**src/rtl/digit_counter_pkg.sv**
```systemverilog
// -----------------------------------------------------------------------------
// digit_counter_pkg
// Shared types and constants for the multi-digit up/down counter.
//
// Build option:
//   COUNTER_BCD_EN  defined   -> decimal digits 0-9, loaded nibbles > 9 stored as 9
//                   undefined -> hex digits 0-F, loaded nibbles stored unmodified
// -----------------------------------------------------------------------------
package digit_counter_pkg;

    typedef logic [3:0] digit_t;

    localparam int unsigned PRESCALE_W = 16;

`ifdef COUNTER_BCD_EN
    localparam digit_t DIGIT_MAX = 4'd9;
`else
    localparam digit_t DIGIT_MAX = 4'd15;
`endif

    // Maps a raw load nibble onto the legal digit range of this build.
    function automatic digit_t clamp_digit(input digit_t d);
`ifdef COUNTER_BCD_EN
        return (d > DIGIT_MAX) ? DIGIT_MAX : d;
`else
        return d;
`endif
    endfunction

endpackage

```
**src/rtl/digit_counter_counter_digit.sv**
```systemverilog
// -----------------------------------------------------------------------------
// counter_digit
// One 4-bit digit register of the ripple counter chain. Counts up or down by
// one when step_in is high, wrapping at 0 / DIGIT_MAX and flagging carry
// (up) or borrow (down) to the next digit on the same cycle.
//
// Build option: COUNTER_BCD_EN selects decimal (0-9) versus hex (0-F) digits.
//
// Ports:
//   clk        in   system clock, rising edge
//   n_rst      in   asynchronous active-low reset
//   clear      in   synchronous clear to 0 (highest priority)
//   load       in   synchronous load of load_value (clamped to DIGIT_MAX)
//   load_value in   4-bit load nibble
//   up         in   1 = count up, 0 = count down
//   step_in    in   advance this digit this cycle (carry/borrow from below)
//   value      out  registered digit value
//   step_out   out  this digit wraps on this step; advances the next digit
// -----------------------------------------------------------------------------
module counter_digit
    import digit_counter_pkg::*;
(
    input  logic   clk,
    input  logic   n_rst,
    input  logic   clear,
    input  logic   load,
    input  digit_t load_value,
    input  logic   up,
    input  logic   step_in,
    output digit_t value,
    output logic   step_out
);

    digit_t value_q;
    digit_t value_d;
    logic   at_limit;

    // Limit is the value that wraps in the current direction.
    assign at_limit = up ? (value_q == DIGIT_MAX) : (value_q == 4'd0);
    assign step_out = step_in && at_limit;
    assign value    = value_q;

    always_comb begin
        value_d = value_q;
        if (clear) begin
            value_d = 4'd0;
        end else if (load) begin
            value_d = clamp_digit(load_value);
        end else if (step_in) begin
            if (up) begin
                value_d = at_limit ? 4'd0 : value_q + 4'd1;
            end else begin
                value_d = at_limit ? DIGIT_MAX : value_q - 4'd1;
            end
        end
    end

    always_ff @(posedge clk or negedge n_rst) begin
        if (!n_rst) begin
            value_q <= 4'd0;
        end else begin
            value_q <= value_d;
        end
    end

endmodule

```
**src/rtl/digit_counter.sv**
```systemverilog
// -----------------------------------------------------------------------------
// digit_counter
// Multi-digit up/down counter with prescaler, synchronous clear and load.
// Each 4-bit digit feeds one hex_display decoder directly. rollover_flag
// pulses for the single cycle in which the fully wrapped count is on digits.
//
// Build option: COUNTER_BCD_EN selects decimal digits (0-9, loads clamped
// to 9); otherwise digits are full hex.
//
// Parameters:
//   NUM_DIGITS  number of 4-bit digits (1-8)
//   PRESCALE    enabled cycles per count step (1-65535)
//
// Ports:
//   clk           in   system clock, rising edge
//   n_rst         in   asynchronous active-low reset
//   clear         in   synchronous clear of digits and prescaler
//   load          in   synchronous parallel load
//   load_value    in   load data, digit 0 in bits [3:0]
//   count_enable  in   advance prescaler/counter while high
//   up            in   1 = up, 0 = down; sampled on each step
//   digits        out  current count, digit 0 in bits [3:0]
//   rollover_flag out  one-cycle pulse on full wrap
// -----------------------------------------------------------------------------
module digit_counter
    import digit_counter_pkg::*;
#(
    parameter int unsigned NUM_DIGITS = 4,
    parameter int unsigned PRESCALE   = 1
) (
    input  logic                    clk,
    input  logic                    n_rst,
    input  logic                    clear,
    input  logic                    load,
    input  logic [4*NUM_DIGITS-1:0] load_value,
    input  logic                    count_enable,
    input  logic                    up,
    output logic [4*NUM_DIGITS-1:0] digits,
    output logic                    rollover_flag
);

    localparam logic [PRESCALE_W-1:0] PRESCALE_TC = PRESCALE_W'(PRESCALE - 1);

    logic [PRESCALE_W-1:0] prescale_q;
    logic [PRESCALE_W-1:0] prescale_d;
    logic                  rollover_q;
    logic                  rollover_d;
    logic                  step;
    logic [NUM_DIGITS:0]   carry;

    // clear and load take precedence, so a step only happens when neither is high.
    assign step     = count_enable && !clear && !load && (prescale_q == PRESCALE_TC);
    assign carry[0] = step;

    always_comb begin
        prescale_d = prescale_q;
        if (clear || load) begin
            prescale_d = '0;
        end else if (count_enable) begin
            prescale_d = step ? '0 : prescale_q + 1'b1;
        end
    end

    // A carry out of the top digit means every digit wrapped on this step.
    always_comb begin
        rollover_d = carry[NUM_DIGITS];
    end

    always_ff @(posedge clk or negedge n_rst) begin
        if (!n_rst) begin
            prescale_q <= '0;
            rollover_q <= 1'b0;
        end else begin
            prescale_q <= prescale_d;
            rollover_q <= rollover_d;
        end
    end

    genvar gi;
    generate
        for (gi = 0; gi < NUM_DIGITS; gi++) begin : g_digit
            counter_digit u_digit (
                .clk        (clk),
                .n_rst      (n_rst),
                .clear      (clear),
                .load       (load),
                .load_value (load_value[4*gi +: 4]),
                .up         (up),
                .step_in    (carry[gi]),
                .value      (digits[4*gi +: 4]),
                .step_out   (carry[gi+1])
            );
        end
    endgenerate

    assign rollover_flag = rollover_q;

endmodule

```
**config.mk**
```make
export PLATFORM = ihp-sg13g2
export DESIGN_NAME = digit_counter
export DESIGN_NICKNAME = d
export VERILOG_FILES = /design/src/rtl/digit_counter_pkg.sv /design/src/rtl/digit_counter_counter_digit.sv /design/src/rtl/digit_counter.sv
export SDC_FILE = /design/constraint.sdc
export NUM_CORES = 1
export LEC_CHECK = 0
export BUFFER_PORTS_ARGS = -buffer_cell sg13g2_buf_4
export CAP_MARGIN = 5
export CORE_MARGIN = 24
export CORE_UTILIZATION = 35
export CTS_BUF_LIST = sg13g2_buf_8
export CTS_CLUSTER_DIAMETER = 200
export DETAILED_ROUTE_END_ITERATION = 6
export GPL_TIMING_DRIVEN = 0
export PLACE_DENSITY_LB_ADDON = 0.3
export SLEW_MARGIN = 10
export SYNTH_ARGS = -nofsm -noshare
export SYNTH_HDL_FRONTEND = slang
export SYNTH_HIERARCHICAL = 1
export SYNTH_SLANG_ARGS = --single-unit
```
**constraint.sdc**
```tcl
create_clock -name clk -period 4.1 [get_ports clk]
set_input_delay 0.205 -clock clk [delete_from_list [all_inputs] [get_ports clk]]
set_output_delay 0.205 -clock clk [all_outputs]
set_load 0.005 [all_outputs]
```
# [Yosys cells after proc, flatten, opt, wreduce, memory -nomap -nowiden]
# Index checks and enable logic that the tools add are counted.
[op_classes] n_addsub=9 eq_ne=4 muxes=31 n_reduce_logical=20
[ops] cell="2-to-1 mux 4 bit" n=24
[ops] cell="2-to-1 mux 16 bit" n=3
[ops] cell="adder 16 x 1 -> 16 bit, second input constant" n=1
[ops] cell="adder 4 x 1 -> 4 bit, second input constant" n=4
[ops] cell="== test 4 bit, second input constant" n=4
[ops] cell="logical NOT 16 bit" n=1
[ops] cell="logical NOT 4 bit" n=4
[ops] cell="subtractor 4 x 1 -> 4 bit, second input constant" n=4
[ops] cell="nonzero test 3 bit" n=4
[ops] cell="logical AND 1 bit" n=7
[ops] cell="2-to-1 mux 1 bit" n=4
[ops] cell="logical NOT 1 bit" n=2
[ops] cell="nonzero test 2 bit" n=1
[ops] cell="logical OR 1 bit" n=1
[totals] ff_bits=33 input_bits=22 output_inout_bits=17 wordCells=70

# [Depth between registers and ports, before layout]
# Gate-level depths: netlist of run 1.
[depth] ltp_word=10 ltp_mapped=9 ltp_nobuf=9

# [Hierarchy]
# The synthesis of run 1 kept the hierarchy.
[modules_own_cells] module="counter_digit" instances=4 cells_each=30 area_each_um2=480.8 seq_area_each_um2=196.0
[modules_own_cells] module="digit_counter" instances=1 cells_each=92 area_each_um2=1600.3 seq_area_each_um2=832.8

# [Worst setup path before layout of run 1]
# No wires, ideal clock.
[synth_path] path_kind="register -> register" start="reg prescale_q[4]" end="reg g_digit[3].u_digit.value_q[1]" setup_ns=0.120 t_arrival_ns=1.397 required_ns=3.980 slack_ns=2.583 path_stages_with_launch=10 path_buffers=0 period_less_slack_ns=1.517 cell_sequence="dfrbpq_1 -> nor4_1 -> and4_1 -> and3_1 -> and2_1 -> and2_1 -> and2_1 -> nand2_1 -> or4_1 -> nand3_1"
[synth_via] elab_chain_len=6
[synth_lines] item="from (decl)" line_no="digit_counter.sv:44" source="logic [PRESCALE_W-1:0] prescale_q;"
[synth_lines] item="from (signal assigned)" line_no="digit_counter.sv:74" source="prescale_q <= prescale_d;"
[synth_lines] item="logical NOT 16 bit" line_no="digit_counter.sv:52" source="assign step = count_enable && !clear && !load && (prescale_q == PRESCALE_TC);"
[synth_lines] item="logical AND 1 bit" line_no="digit_counter.sv:52"
[synth_lines] item="named net carry[0]" line_no="digit_counter.sv:49" source="logic [NUM_DIGITS:0] carry;"
[synth_lines] item="logical AND 1 bit" line_no="digit_counter_counter_digit.sv:40" source="assign step_out = step_in && at_limit;"
[synth_lines] item="named net carry[1]" line_no="digit_counter.sv:49"
[synth_lines] item="logical AND 1 bit" line_no="digit_counter_counter_digit.sv:40"
[synth_lines] item="named net carry[2]" line_no="digit_counter.sv:49"
[synth_lines] item="logical AND 1 bit" line_no="digit_counter_counter_digit.sv:40"
[synth_lines] item="named net carry[3]" line_no="digit_counter.sv:49"
[synth_lines] item="nonzero test 3 bit (no source line)"
[synth_lines] item="to (signal assigned)" line_no="digit_counter_counter_digit.sv:62" source="value_q <= value_d;"
[synth_lines] item="to (decl)" line_no="digit_counter_counter_digit.sv:34" source="digit_t value_q;"
# The timed path passes the listed nets, and every way through them passes these cells.
# A chain may end at the register's enable or synchronous reset.

# [Final worst setup path of run 1]
# Same ends and word-level chain as after synthesis.

==> flow_summary.yaml, run 1 <==
routing:
  wl_per_cell_um: 25.1
  drc: 0
  wl_um: 7000
  routed-wl-metal3_um: 3040
  post_drt_via_cell_ratio: 6.08
  route.metal4.wl_um: 148
  drtAntennaViolNets: 0
  wl_metal2_um: 3810
  drt_iter0_drc: 117
  vias: 1697
  drt_pass1_iterations: 4
finish:
  utilization_pct: 46.6
  diodes: 0
  design_area_um2: 4420
  syn2layout_area_growth_pct: 25.4
  nets: 296
  multi_input_area_um2: 1820
  fill_cells: 567
  regArea_um2: 1620
  drive_above_1_share_pct: 20.4
clock_network:
  cts_tree: "done"
  clk_latency_ns: 0.17
  max-clock-path-buffers: 2
  numCtsBuffers: 9
  post_cts_resized: 0
  cts_sinks: 33
  ctsRootBufferMaster: "buf_8"
  clkTransAtPathRegs_ns: 0.03
  ctsHoldBuffers: 0
  htreeDepth: 3
  postCtsSetupBuffers: 0
timing:
  worst_slew_pin_slew_ns: 0.260
  rsz0062_at_grt: "false"
  fmax_ghz: 0.547
  finalClockSkew_ns: 0.00238
  fin_tns_setup_ns: 0
  hold_viol_final: 0
  fanout_violations: 0
  setup_viol: 0
  final_max_slew_viol_count: 0
  fin_crit_ns: 1.83
  min_period_over_period_pct: 44.6
  max_slew_margin_pct: 89.6
  holdWs_ns: 0.212
worst_setup_path:
  worstSetupPathType: "reg2reg"
  worstPathCellList: "nor4_1, and4_1, and3_1, and2_1, and2_1, and2_1, nand2_1, or4_1, nand3_1"
  path_max_fanout: 6
  r2r_cells: 9
  cp.arrival_ns: 1.88
  cp_slowest_cell: "dfrbpq_1"
  slowest_delay_ns: 0.23
  r2r_start: "prescale_q[4]"
  crit_start: "prescale_q[4]"
  reg2reg_slack_ns: 2.27
  worstPathRequired_ns: 4.15
  critPathMostFrequentCell: "and2_1"
  end_kind: "flop"
  critPathLaunchType: "flop"
  r2r_end: "g_digit[3].u_digit/value[1]"
pwr:
  finalPower_uw: 778
  p_int_uw: 647
  cellPowerDensity_nw_per_um2: 176
  switchingPower_uw: 131
  power.static_leakage_nw: 342
  ir_drop_uv: 1080
  p_sw_share_pct: 16.8
  power_frac_comb_pct: 7.8
  p_seq_share_pct: 58.7
  clock_power_share_pct: 33.5
global_routing:
  grt_pass1_wl_um: 10900
  grt_pass1_vias: 1774
  antenna_found_initial: 0
  grt_max_degree: 9
  grt_use_total_pct: 4.50
  overflow: 0
floorplanning:
  die_w_um: 148
  core_um2: 9480
  nWellTaps: 0
  rows: 25
  io_pins: 39
  initial_core_util_pct: 37.2
  die-area_um2: 22000
  die_y_um: 148
synthesis:
  yosys.area.top_type: "dfrbpq_1"
  synth_nets: 234
  yosysUniqueCellTypes: 22
  ys_top_cells_by_area: "dfrbpq_1 (46%), xor2_1 (6.6%), xnor2_1 (4.9%), o21ai_1 (4.4%), nand2_1 (3.5%)"
  ys_ff_latch: 33
  syn_avg_cell_area_um2: 16.6
  syn_area_um2: 3520
  synth_top_area_share_pct: 45.9
  synthCells: 212
  ys_warn_count: 7
  yosysSeqAreaShare_pct: 45.9
min_path:
  hp-class: "in2reg"
  min_path_cells: 3
  hold_end: "g_digit[1].u_digit/value[0]"
  min_from: "load_value[4]"
placement:
  place.gp.congestion: 0.498
  hpwlAfterDp_um: 5420
  post_dp_cell_area_um2: 4170
  io_buffers: 38
run:
  cap_violations: 0
outcome:
  status: "complete, no violations"
synthesized netlist by cell type:
cell,n
a21oi_1,12
and2_1,6
and3_1,5
and4_1,6
buf_1,2
buf_2,1
dfrbpq_1,33
inv_1,11
mux2_1,2
mux2_2,4
nand2_1,17
nand3_1,13
nand4_1,9
nor2_1,17
nor3_1,6
nor4_1,9
nor4_2,5
o21ai_1,17
or2_1,4
or4_1,5
xnor2_1,12
xor2_1,16
routing by layer:
layer	track usage (%)	vias to the layer above	part of all wire, %
Metal3	6.87	29	43
Metal1	-	915	-
Metal5	0	-	0
Metal4	0	0	2.1
Metal2	11.7	753	54
sequential cells by signal, summed over array words and instances (netlist names):
name / flops
g_digit.u_digit/value: 16
prescale_q: 16
rollover_flag: 1
worst max path at each step:
stage,endpoint,slack [ns],cells past startpoint
2_1_floorplan,g_digit[3].u_digit/value[1],2.58,9
3_3_place_gp,g_digit[3].u_digit/value[1],2.30,9
3_5_place_dp,g_digit[3].u_digit/value[1],2.16,11
4_1_cts,g_digit[3].u_digit/value[1],2.26,9
5_1_grt,g_digit[3].u_digit/value[3],2.10,9
6_report,g_digit[3].u_digit/value[1],2.27,9
cell families after synthesis:
group | Yosys count | share of synthesized area, %
buffers and inverters | 14 | 2.37
multiplexers | 6 | 3.30
XOR/XNOR | 28 | 11.5
AND/OR/NAND/NOR | 102 | 29.5
flip-flops | 33 | 45.9
AO/OA/AOI/OAI | 29 | 7.47
power by group through the flow:
stage	Sequential (mW)	Clock, mW	Combinational [mW]
after global routing	0.458	0.279	0.0671
after floorplan	0.458	0	0.0231
after detailed placement	0.460	0	0.0618
final	0.457	0.260	0.0609
after CTS	0.456	0.265	0.0621
after global placement	0.460	0	0.0580
cell type report:
cell class / count / area share [%]
Timing Repair Buffer: 51 / 14.6
Clock inverter: 7 / 0.862
Sequential cell: 33 / 36.6
Clock buffer: 9 / 4.80
Multi-Input combinational cell: 165 / 41.3
Inverter: 11 / 1.35
Buffer: 3 / 0.534
worst max-delay path, delay by kind of cell (launching register included):
kind,cells,cell delay [ns]
and+or+nand+nor,9,1.48
DFF,1,0.23
per-stage QoR:
step	cells	worst slack, ns
4_1_cts	279	2.26
2_1_floorplan	212	2.58
6_report	279	2.27
5_1_grt	279	2.10
3_3_place_gp	250	2.30
3_5_place_dp	263	2.16
cell usage in the layout, fill, tap and decap left out, types with 4 or more instances in the layout:
cell	n
buf_4	38
dfrbpq_1	33
inv_1	18
nor2_1	17
nand2_1	17
o21ai_1	17
xor2_1	16
buf_1	15
nand3_1	13
xnor2_1	12
a21oi_1	12
nor4_1	9
nand4_1	9
buf_8	9
and4_1	6
nor3_1	6
and2_1	6
and3_1	5
or4_1	5
nor4_2	5
or2_1	4
mux2_2	4
Power figures use the tool's default switching activity.
==> inputs of run 2 (changes only) <==
--- a/config.mk
+++ b/config.mk
@@ -5,6 +5,7 @@
 export SDC_FILE = /design/constraint.sdc
 export NUM_CORES = 1
 export LEC_CHECK = 0
+export ABC_AREA = 1
 export BUFFER_PORTS_ARGS = -buffer_cell sg13g2_buf_4
 export CAP_MARGIN = 5
 export CORE_MARGIN = 24
==> constraint.sdc (replaced) <==
create_clock -name clk -period 1.55 [get_ports clk]
set_input_delay 0.0775 -clock clk [delete_from_list [all_inputs] [get_ports clk]]
set_output_delay 0.0775 -clock clk [all_outputs]
set_load 0.005 [all_outputs]
==> flow_summary.yaml, run 2 <==
timing:
  min_period_over_period_pct: 99.0
  hold_viol_final: 0
  fanout_violations: 0
  setup_viol: 0
  max_slew_margin_pct: 88.2
  final_max_slew_viol_count: 0
  fin_crit_ns: 1.53
  finalClockSkew_ns: 0.00370
  fin_tns_setup_ns: 0
  rsz0062_at_grt: "true"
  fmax_ghz: 0.651
  worst_slew_pin_slew_ns: 0.295
global_routing:
  top_usage_layer: "Metal2"
  metal4_usage_pct: 0.0964
  overflow: 0
  antenna_found_initial: 0
  gr-usage-metal2_pct: 11.8
  grtUsagemetal3_pct: 7.45
  grt_use_total_pct: 4.72
  grt_max_degree: 9
  grt_pass1_vias: 2008
  grt_pass1_wl_um: 12500
synthesis:
  ys_warn_count: 7
  yosysUniqueCellTypes: 22
  yosysSeqAreaShare_pct: 42.3
  syn_avg_cell_area_um2: 12.6
  synth_top_area_share_pct: 42.3
  synth_common_cells: "nand2_1 (67), inv_1 (42), nand3_1 (41)"
  synthCells: 304
  synthFlopType: "dfrbpq_1"
  ys_top_cells_by_area: "dfrbpq_1 (42%), nand2_1 (13%), nand3_1 (9.7%), nor2_1 (6.7%), inv_1 (6.0%)"
  synth_nets: 326
  synth_most_common_cell: "nand2_1"
  ys_ff_latch: 33
  yosys.area.top_type: "dfrbpq_1"
  syn_area_um2: 3820
clock_network:
  clk_latency_ns: 0.17
  ctsHoldBuffers: 0
  cts_tree: "done"
  numCtsBuffers: 9
  clkTransAtPathRegs_ns: 0.03
  cts_sinks: 33
  htreeDepth: 3
  max-clock-path-buffers: 2
  ctsRootBufferMaster: "buf_8"
outcome:
  status: "complete, no violations"
routing:
  wl_um: 7780
  drt_pass1_iterations: 4
  drc: 0
  wl_per_cell_um: 20.4
  drtAntennaViolNets: 0
  post_drt_via_cell_ratio: 5.57
  vias: 2127
  drt_iter0_drc: 136
finish:
  fin_cells: 382
  utilization_pct: 47.4
  fill_cells: 630
  syn2layout_area_growth_pct: 27.2
  layout_common_cells: "nand2_1 (67), inv_1 (49), nand3_1 (41)"
  drive_above_1_share_pct: 19.4
  nets: 399
  layout_commonest_cell: "nand2_1"
  diodes: 0
floorplanning:
  die_w_um: 152
  die-area_um2: 23200
  nWellTaps: 0
  io_pins: 39
  die_y_um: 152
  rows: 26
  initial_core_util_pct: 37.3
  core_um2: 10200
placement:
  place.gp.congestion: 0.525
  io_buffers: 38
  placed_cells: 357
  hpwlAfterDp_um: 6000
worst_setup_path:
  worstPathRequired_ns: 1.60
  critPathLaunchType: "flop"
  path_max_fanout: 3
  worstSetupPathType: "reg2reg"
  cp.arrival_ns: 1.59
  end_kind: "flop"
pwr:
  finalPower_mw: 2.16
  power.static_leakage_nw: 359
  ir_drop_uv: 7590
  cellPowerDensity_nw_per_um2: 444
min_path:
  hp-class: "in2reg"
run:
  cap_violations: 0
[run 2: what timing repair did]
| action | CTS | global route |
|---|---|---|
| pin swaps | 3 | 8 |
| endpoints found under the setup margin | 9 | 9 |
| gates resized for setup | 7 | 6 |
| setup buffers | 4 | 5 |
[run 2: worst max-delay path: stages, from the launching register on]
cell	delay, ns
dfrbpq_2	0.19
nor4_2	0.15
and3_1	0.15
and4_1	0.16
o21ai_1	0.07
a21oi_2	0.08
o21ai_1	0.08
a21oi_2	0.09
o21ai_1	0.07
a21oi_2	0.11
nor2_2	0.07
nor2_2	0.08
nand3_1	0.08
nand2_1	0.04
[run 2: where the power goes]
part           switching [mW]  total (mW)  internal [mW]
clock                   0.252       0.692          0.439
combinational           0.122       0.240          0.118
sequential             0.0312        1.23           1.20
total                   0.406        2.16           1.75
[run 2: per-stage QoR]
step / setup slack (ns) / hold slack (ns) / area (µm²)
floorplan: 0.0666 / 0.175 / 3820
global placement: -0.246 / 0.284 / 4370
detailed placement: -0.443 / 0.291 / 4480
CTS: 0.00648 / 0.108 / 4800
global route: -0.111 / 0.125 / 4860
finish: 0.0150 / 0.118 / 4860
[run 2: layout make-up]
class,instances,area (µm²),area share [%]
multi-input combinational,227,2020,41.5
sequential,33,1620,33.4
timing repair buffer,62,728,15.0
inverter,43,236,4.86
clock buffer,9,212,4.37
clock inverter,7,38.1,0.784
buffer,1,7.26,0.149
[run 2: final timing paths]
kind                       slack [ns]  depth (start not counted)           start                     endpoint
setup / recovery                 0.02                         13   prescale_q[3]  g_digit[3].u_digit/value[1]
hold / removal                   0.12                          3    count_enable                prescale_q[0]
setup reg to reg                 0.02                         13   prescale_q[3]  g_digit[3].u_digit/value[1]
hold reg to reg                  0.31                          2  prescale_q[14]               prescale_q[14]
max in group asynchronous        0.71                          4           n_rst                prescale_q[0]
min in group asynchronous        0.27                          2           n_rst                prescale_q[8]
[run 2: logic make-up after synthesis]
family / count (synthesis) / share of synthesized area (%)
buffers and inverters: 44 / 6.37
AND/OR/NAND/NOR: 202 / 45.0
AO/OA/AOI/OAI: 25 / 6.32
flip-flops: 33 / 42.3
[run 2: layer usage]
layer   wire length, µm  part of all wire, %
Metal2             4290                   55
Metal3             3280                   42
Metal4              208                  2.7
Metal5                0                    0
==> inputs of run 3 (changes only) <==
==> constraint.sdc (replaced) <==
create_clock -name clk -period 1.7 [get_ports clk]
set_input_delay 0.085 -clock clk [delete_from_list [all_inputs] [get_ports clk]]
set_output_delay 0.085 -clock clk [all_outputs]
set_load 0.005 [all_outputs]
==> flow_summary.yaml, run 3 (synthesized netlist as in run 2, its figures left out) <==
floorplanning:
  initial_core_util_pct: 37.3
  nWellTaps: 0
  die-area_um2: 23200
  rows: 26
  io_pins: 39
  die_y_um: 152
  core_um2: 10200
  die_w_um: 152
placement:
  io_buffers: 38
  place.gp.congestion: 0.525
  post-place-ws_ns: -0.301
  hpwlAfterDp_um: 6000
  post_dp_cell_area_um2: 4480
worst_setup_path:
  worstPathRequired_ns: 1.75
  worstPathCellList: "nor4_2, and3_1, and4_2, o21ai_1, a21oi_2, o21ai_1, a21oi_2, o21ai_1, a21oi_2, nor2_2, nor2_2, nand3_1, nand2_1"
  slowest_delay_ns: 0.19
  cp_slowest_cell: "dfrbpq_2"
  critPathBufInv: 0
  path_max_fanout: 3
  cp.arrival_ns: 1.63
  end_kind: "flop"
  worst_path_dominant_cell_family: "simple AND/OR/NAND/NOR gates"
  worstSetupPathType: "reg2reg"
  critPathLaunchType: "flop"
timing:
  fanout_violations: 0
  max_slew_margin_pct: 88.2
  fmax_ghz: 0.636
  setup_viol: 0
  worst_slack_ns: 0.127
  final_max_slew_viol_count: 0
  min_period_over_period_pct: 92.5
  fin_crit_ns: 1.57
  worst_slew_pin_slew_ns: 0.296
  finalClockSkew_ns: 0.00360
  hold_viol_final: 0
  fin_tns_setup_ns: 0
outcome:
  status: "complete, no violations"
min_path:
  hp-class: "in2reg"
finish:
  fill_cells: 633
  layout_commonest_cell: "nand2_1"
  diodes: 0
  layout_common_cells: "nand2_1 (67), inv_1 (49), nand3_1 (41)"
  syn2layout_area_growth_pct: 26.4
  nets: 396
  design_area_um2: 4830
  utilization_pct: 47.2
  drive_above_1_share_pct: 19.0
clock_network:
  ctsHoldBuffers: 0
  cts_sinks: 33
  cts_tree: "done"
  max-clock-path-buffers: 2
  numCtsBuffers: 9
  clk_latency_ns: 0.17
  clkTransAtPathRegs_ns: 0.03
  ctsRootBufferMaster: "buf_8"
  htreeDepth: 3
routing:
  drtAntennaViolNets: 0
  wl_um: 7730
  drt_pass1_iterations: 4
  wl_per_cell_um: 20.4
  vias: 2125
  post_drt_via_cell_ratio: 5.61
  drt_iter0_drc: 134
  drc: 0
global_routing:
  grt_max_degree: 9
  overflow: 0
  grt_use_total_pct: 4.65
  antenna_found_initial: 0
  grt_pass1_wl_um: 12300
  grt_pass1_vias: 1997
pwr:
  cellPowerDensity_nw_per_um2: 408
  ir_drop_uv: 7970
  power.static_leakage_nw: 360
run:
  cap_violations: 0
[run 3: layout make-up]
| cell class | instances | area (µm²) | area share, % |
|---|---|---|---|
| Inverter | 43 | 236 | 4.89 |
| Timing Repair Buffer | 59 | 704 | 14.6 |
| Sequential cell | 33 | 1620 | 33.6 |
| Multi-Input combinational cell | 227 | 2010 | 41.6 |
| Buffer | 1 | 7.26 | 0.150 |
| Clock buffer | 9 | 212 | 4.40 |
| Clock inverter | 7 | 38.1 | 0.789 |
[run 3: layer usage]
| metal | vias to the layer above | part of all wire (%) | track usage [%] | wire [µm] |
|---|---|---|---|---|
| Metal5 | - | 0.27 | 0 | 21 |
| Metal4 | 2 | 2.4 | 0.0964 | 185 |
| Metal3 | 52 | 42 | 7.42 | 3260 |
| Metal2 | 906 | 55 | 11.5 | 4260 |
| Metal1 | 1165 | - | - | - |
[run 3: per-stage QoR]
step	cells	total power, mW	hold slack, ns
after detailed placement	357	1.34	0.298
after global routing	379	2.05	0.132
after global placement	342	1.33	0.291
after CTS	374	1.98	0.116
after floorplan	304	1.22	0.182
final	379	1.97	0.127
[run 3: path summary, 6_finish.rpt]
| path | from | end | slack, ns | cells after the start |
|---|---|---|---|---|
| min in group asynchronous | n_rst | prescale_q[8] | 0.28 | 2 |
| max in group asynchronous | n_rst | prescale_q[0] | 0.86 | 4 |
| setup / recovery | prescale_q[6] | g_digit[3].u_digit/value[1] | 0.13 | 13 |
| hold reg to reg | prescale_q[14] | prescale_q[14] | 0.31 | 2 |
| setup reg to reg | prescale_q[6] | g_digit[3].u_digit/value[1] | 0.13 | 13 |
| hold / removal | count_enable | prescale_q[0] | 0.13 | 3 |
[run 3: tightest hold or removal path, cell delays in order]
cell,delay [ns]
buf_4,0.08
nand2b_1,0.04
a21oi_1,0.05
[run 3: timing repair]
action,4_1_cts,5_1_grt
setup endpoints to repair,4,4
gates resized for setup,3,8
setup buffers,1,5
pin swaps,1,4
[run 3: report_power, final]
part | total, mW | internal [mW] | switching (mW)
clock network | 0.631 | 0.400 | 0.230
registers | 1.12 | 1.09 | 0.0284
logic | 0.218 | 0.107 | 0.111
total | 1.97 | 1.60 | 0.370
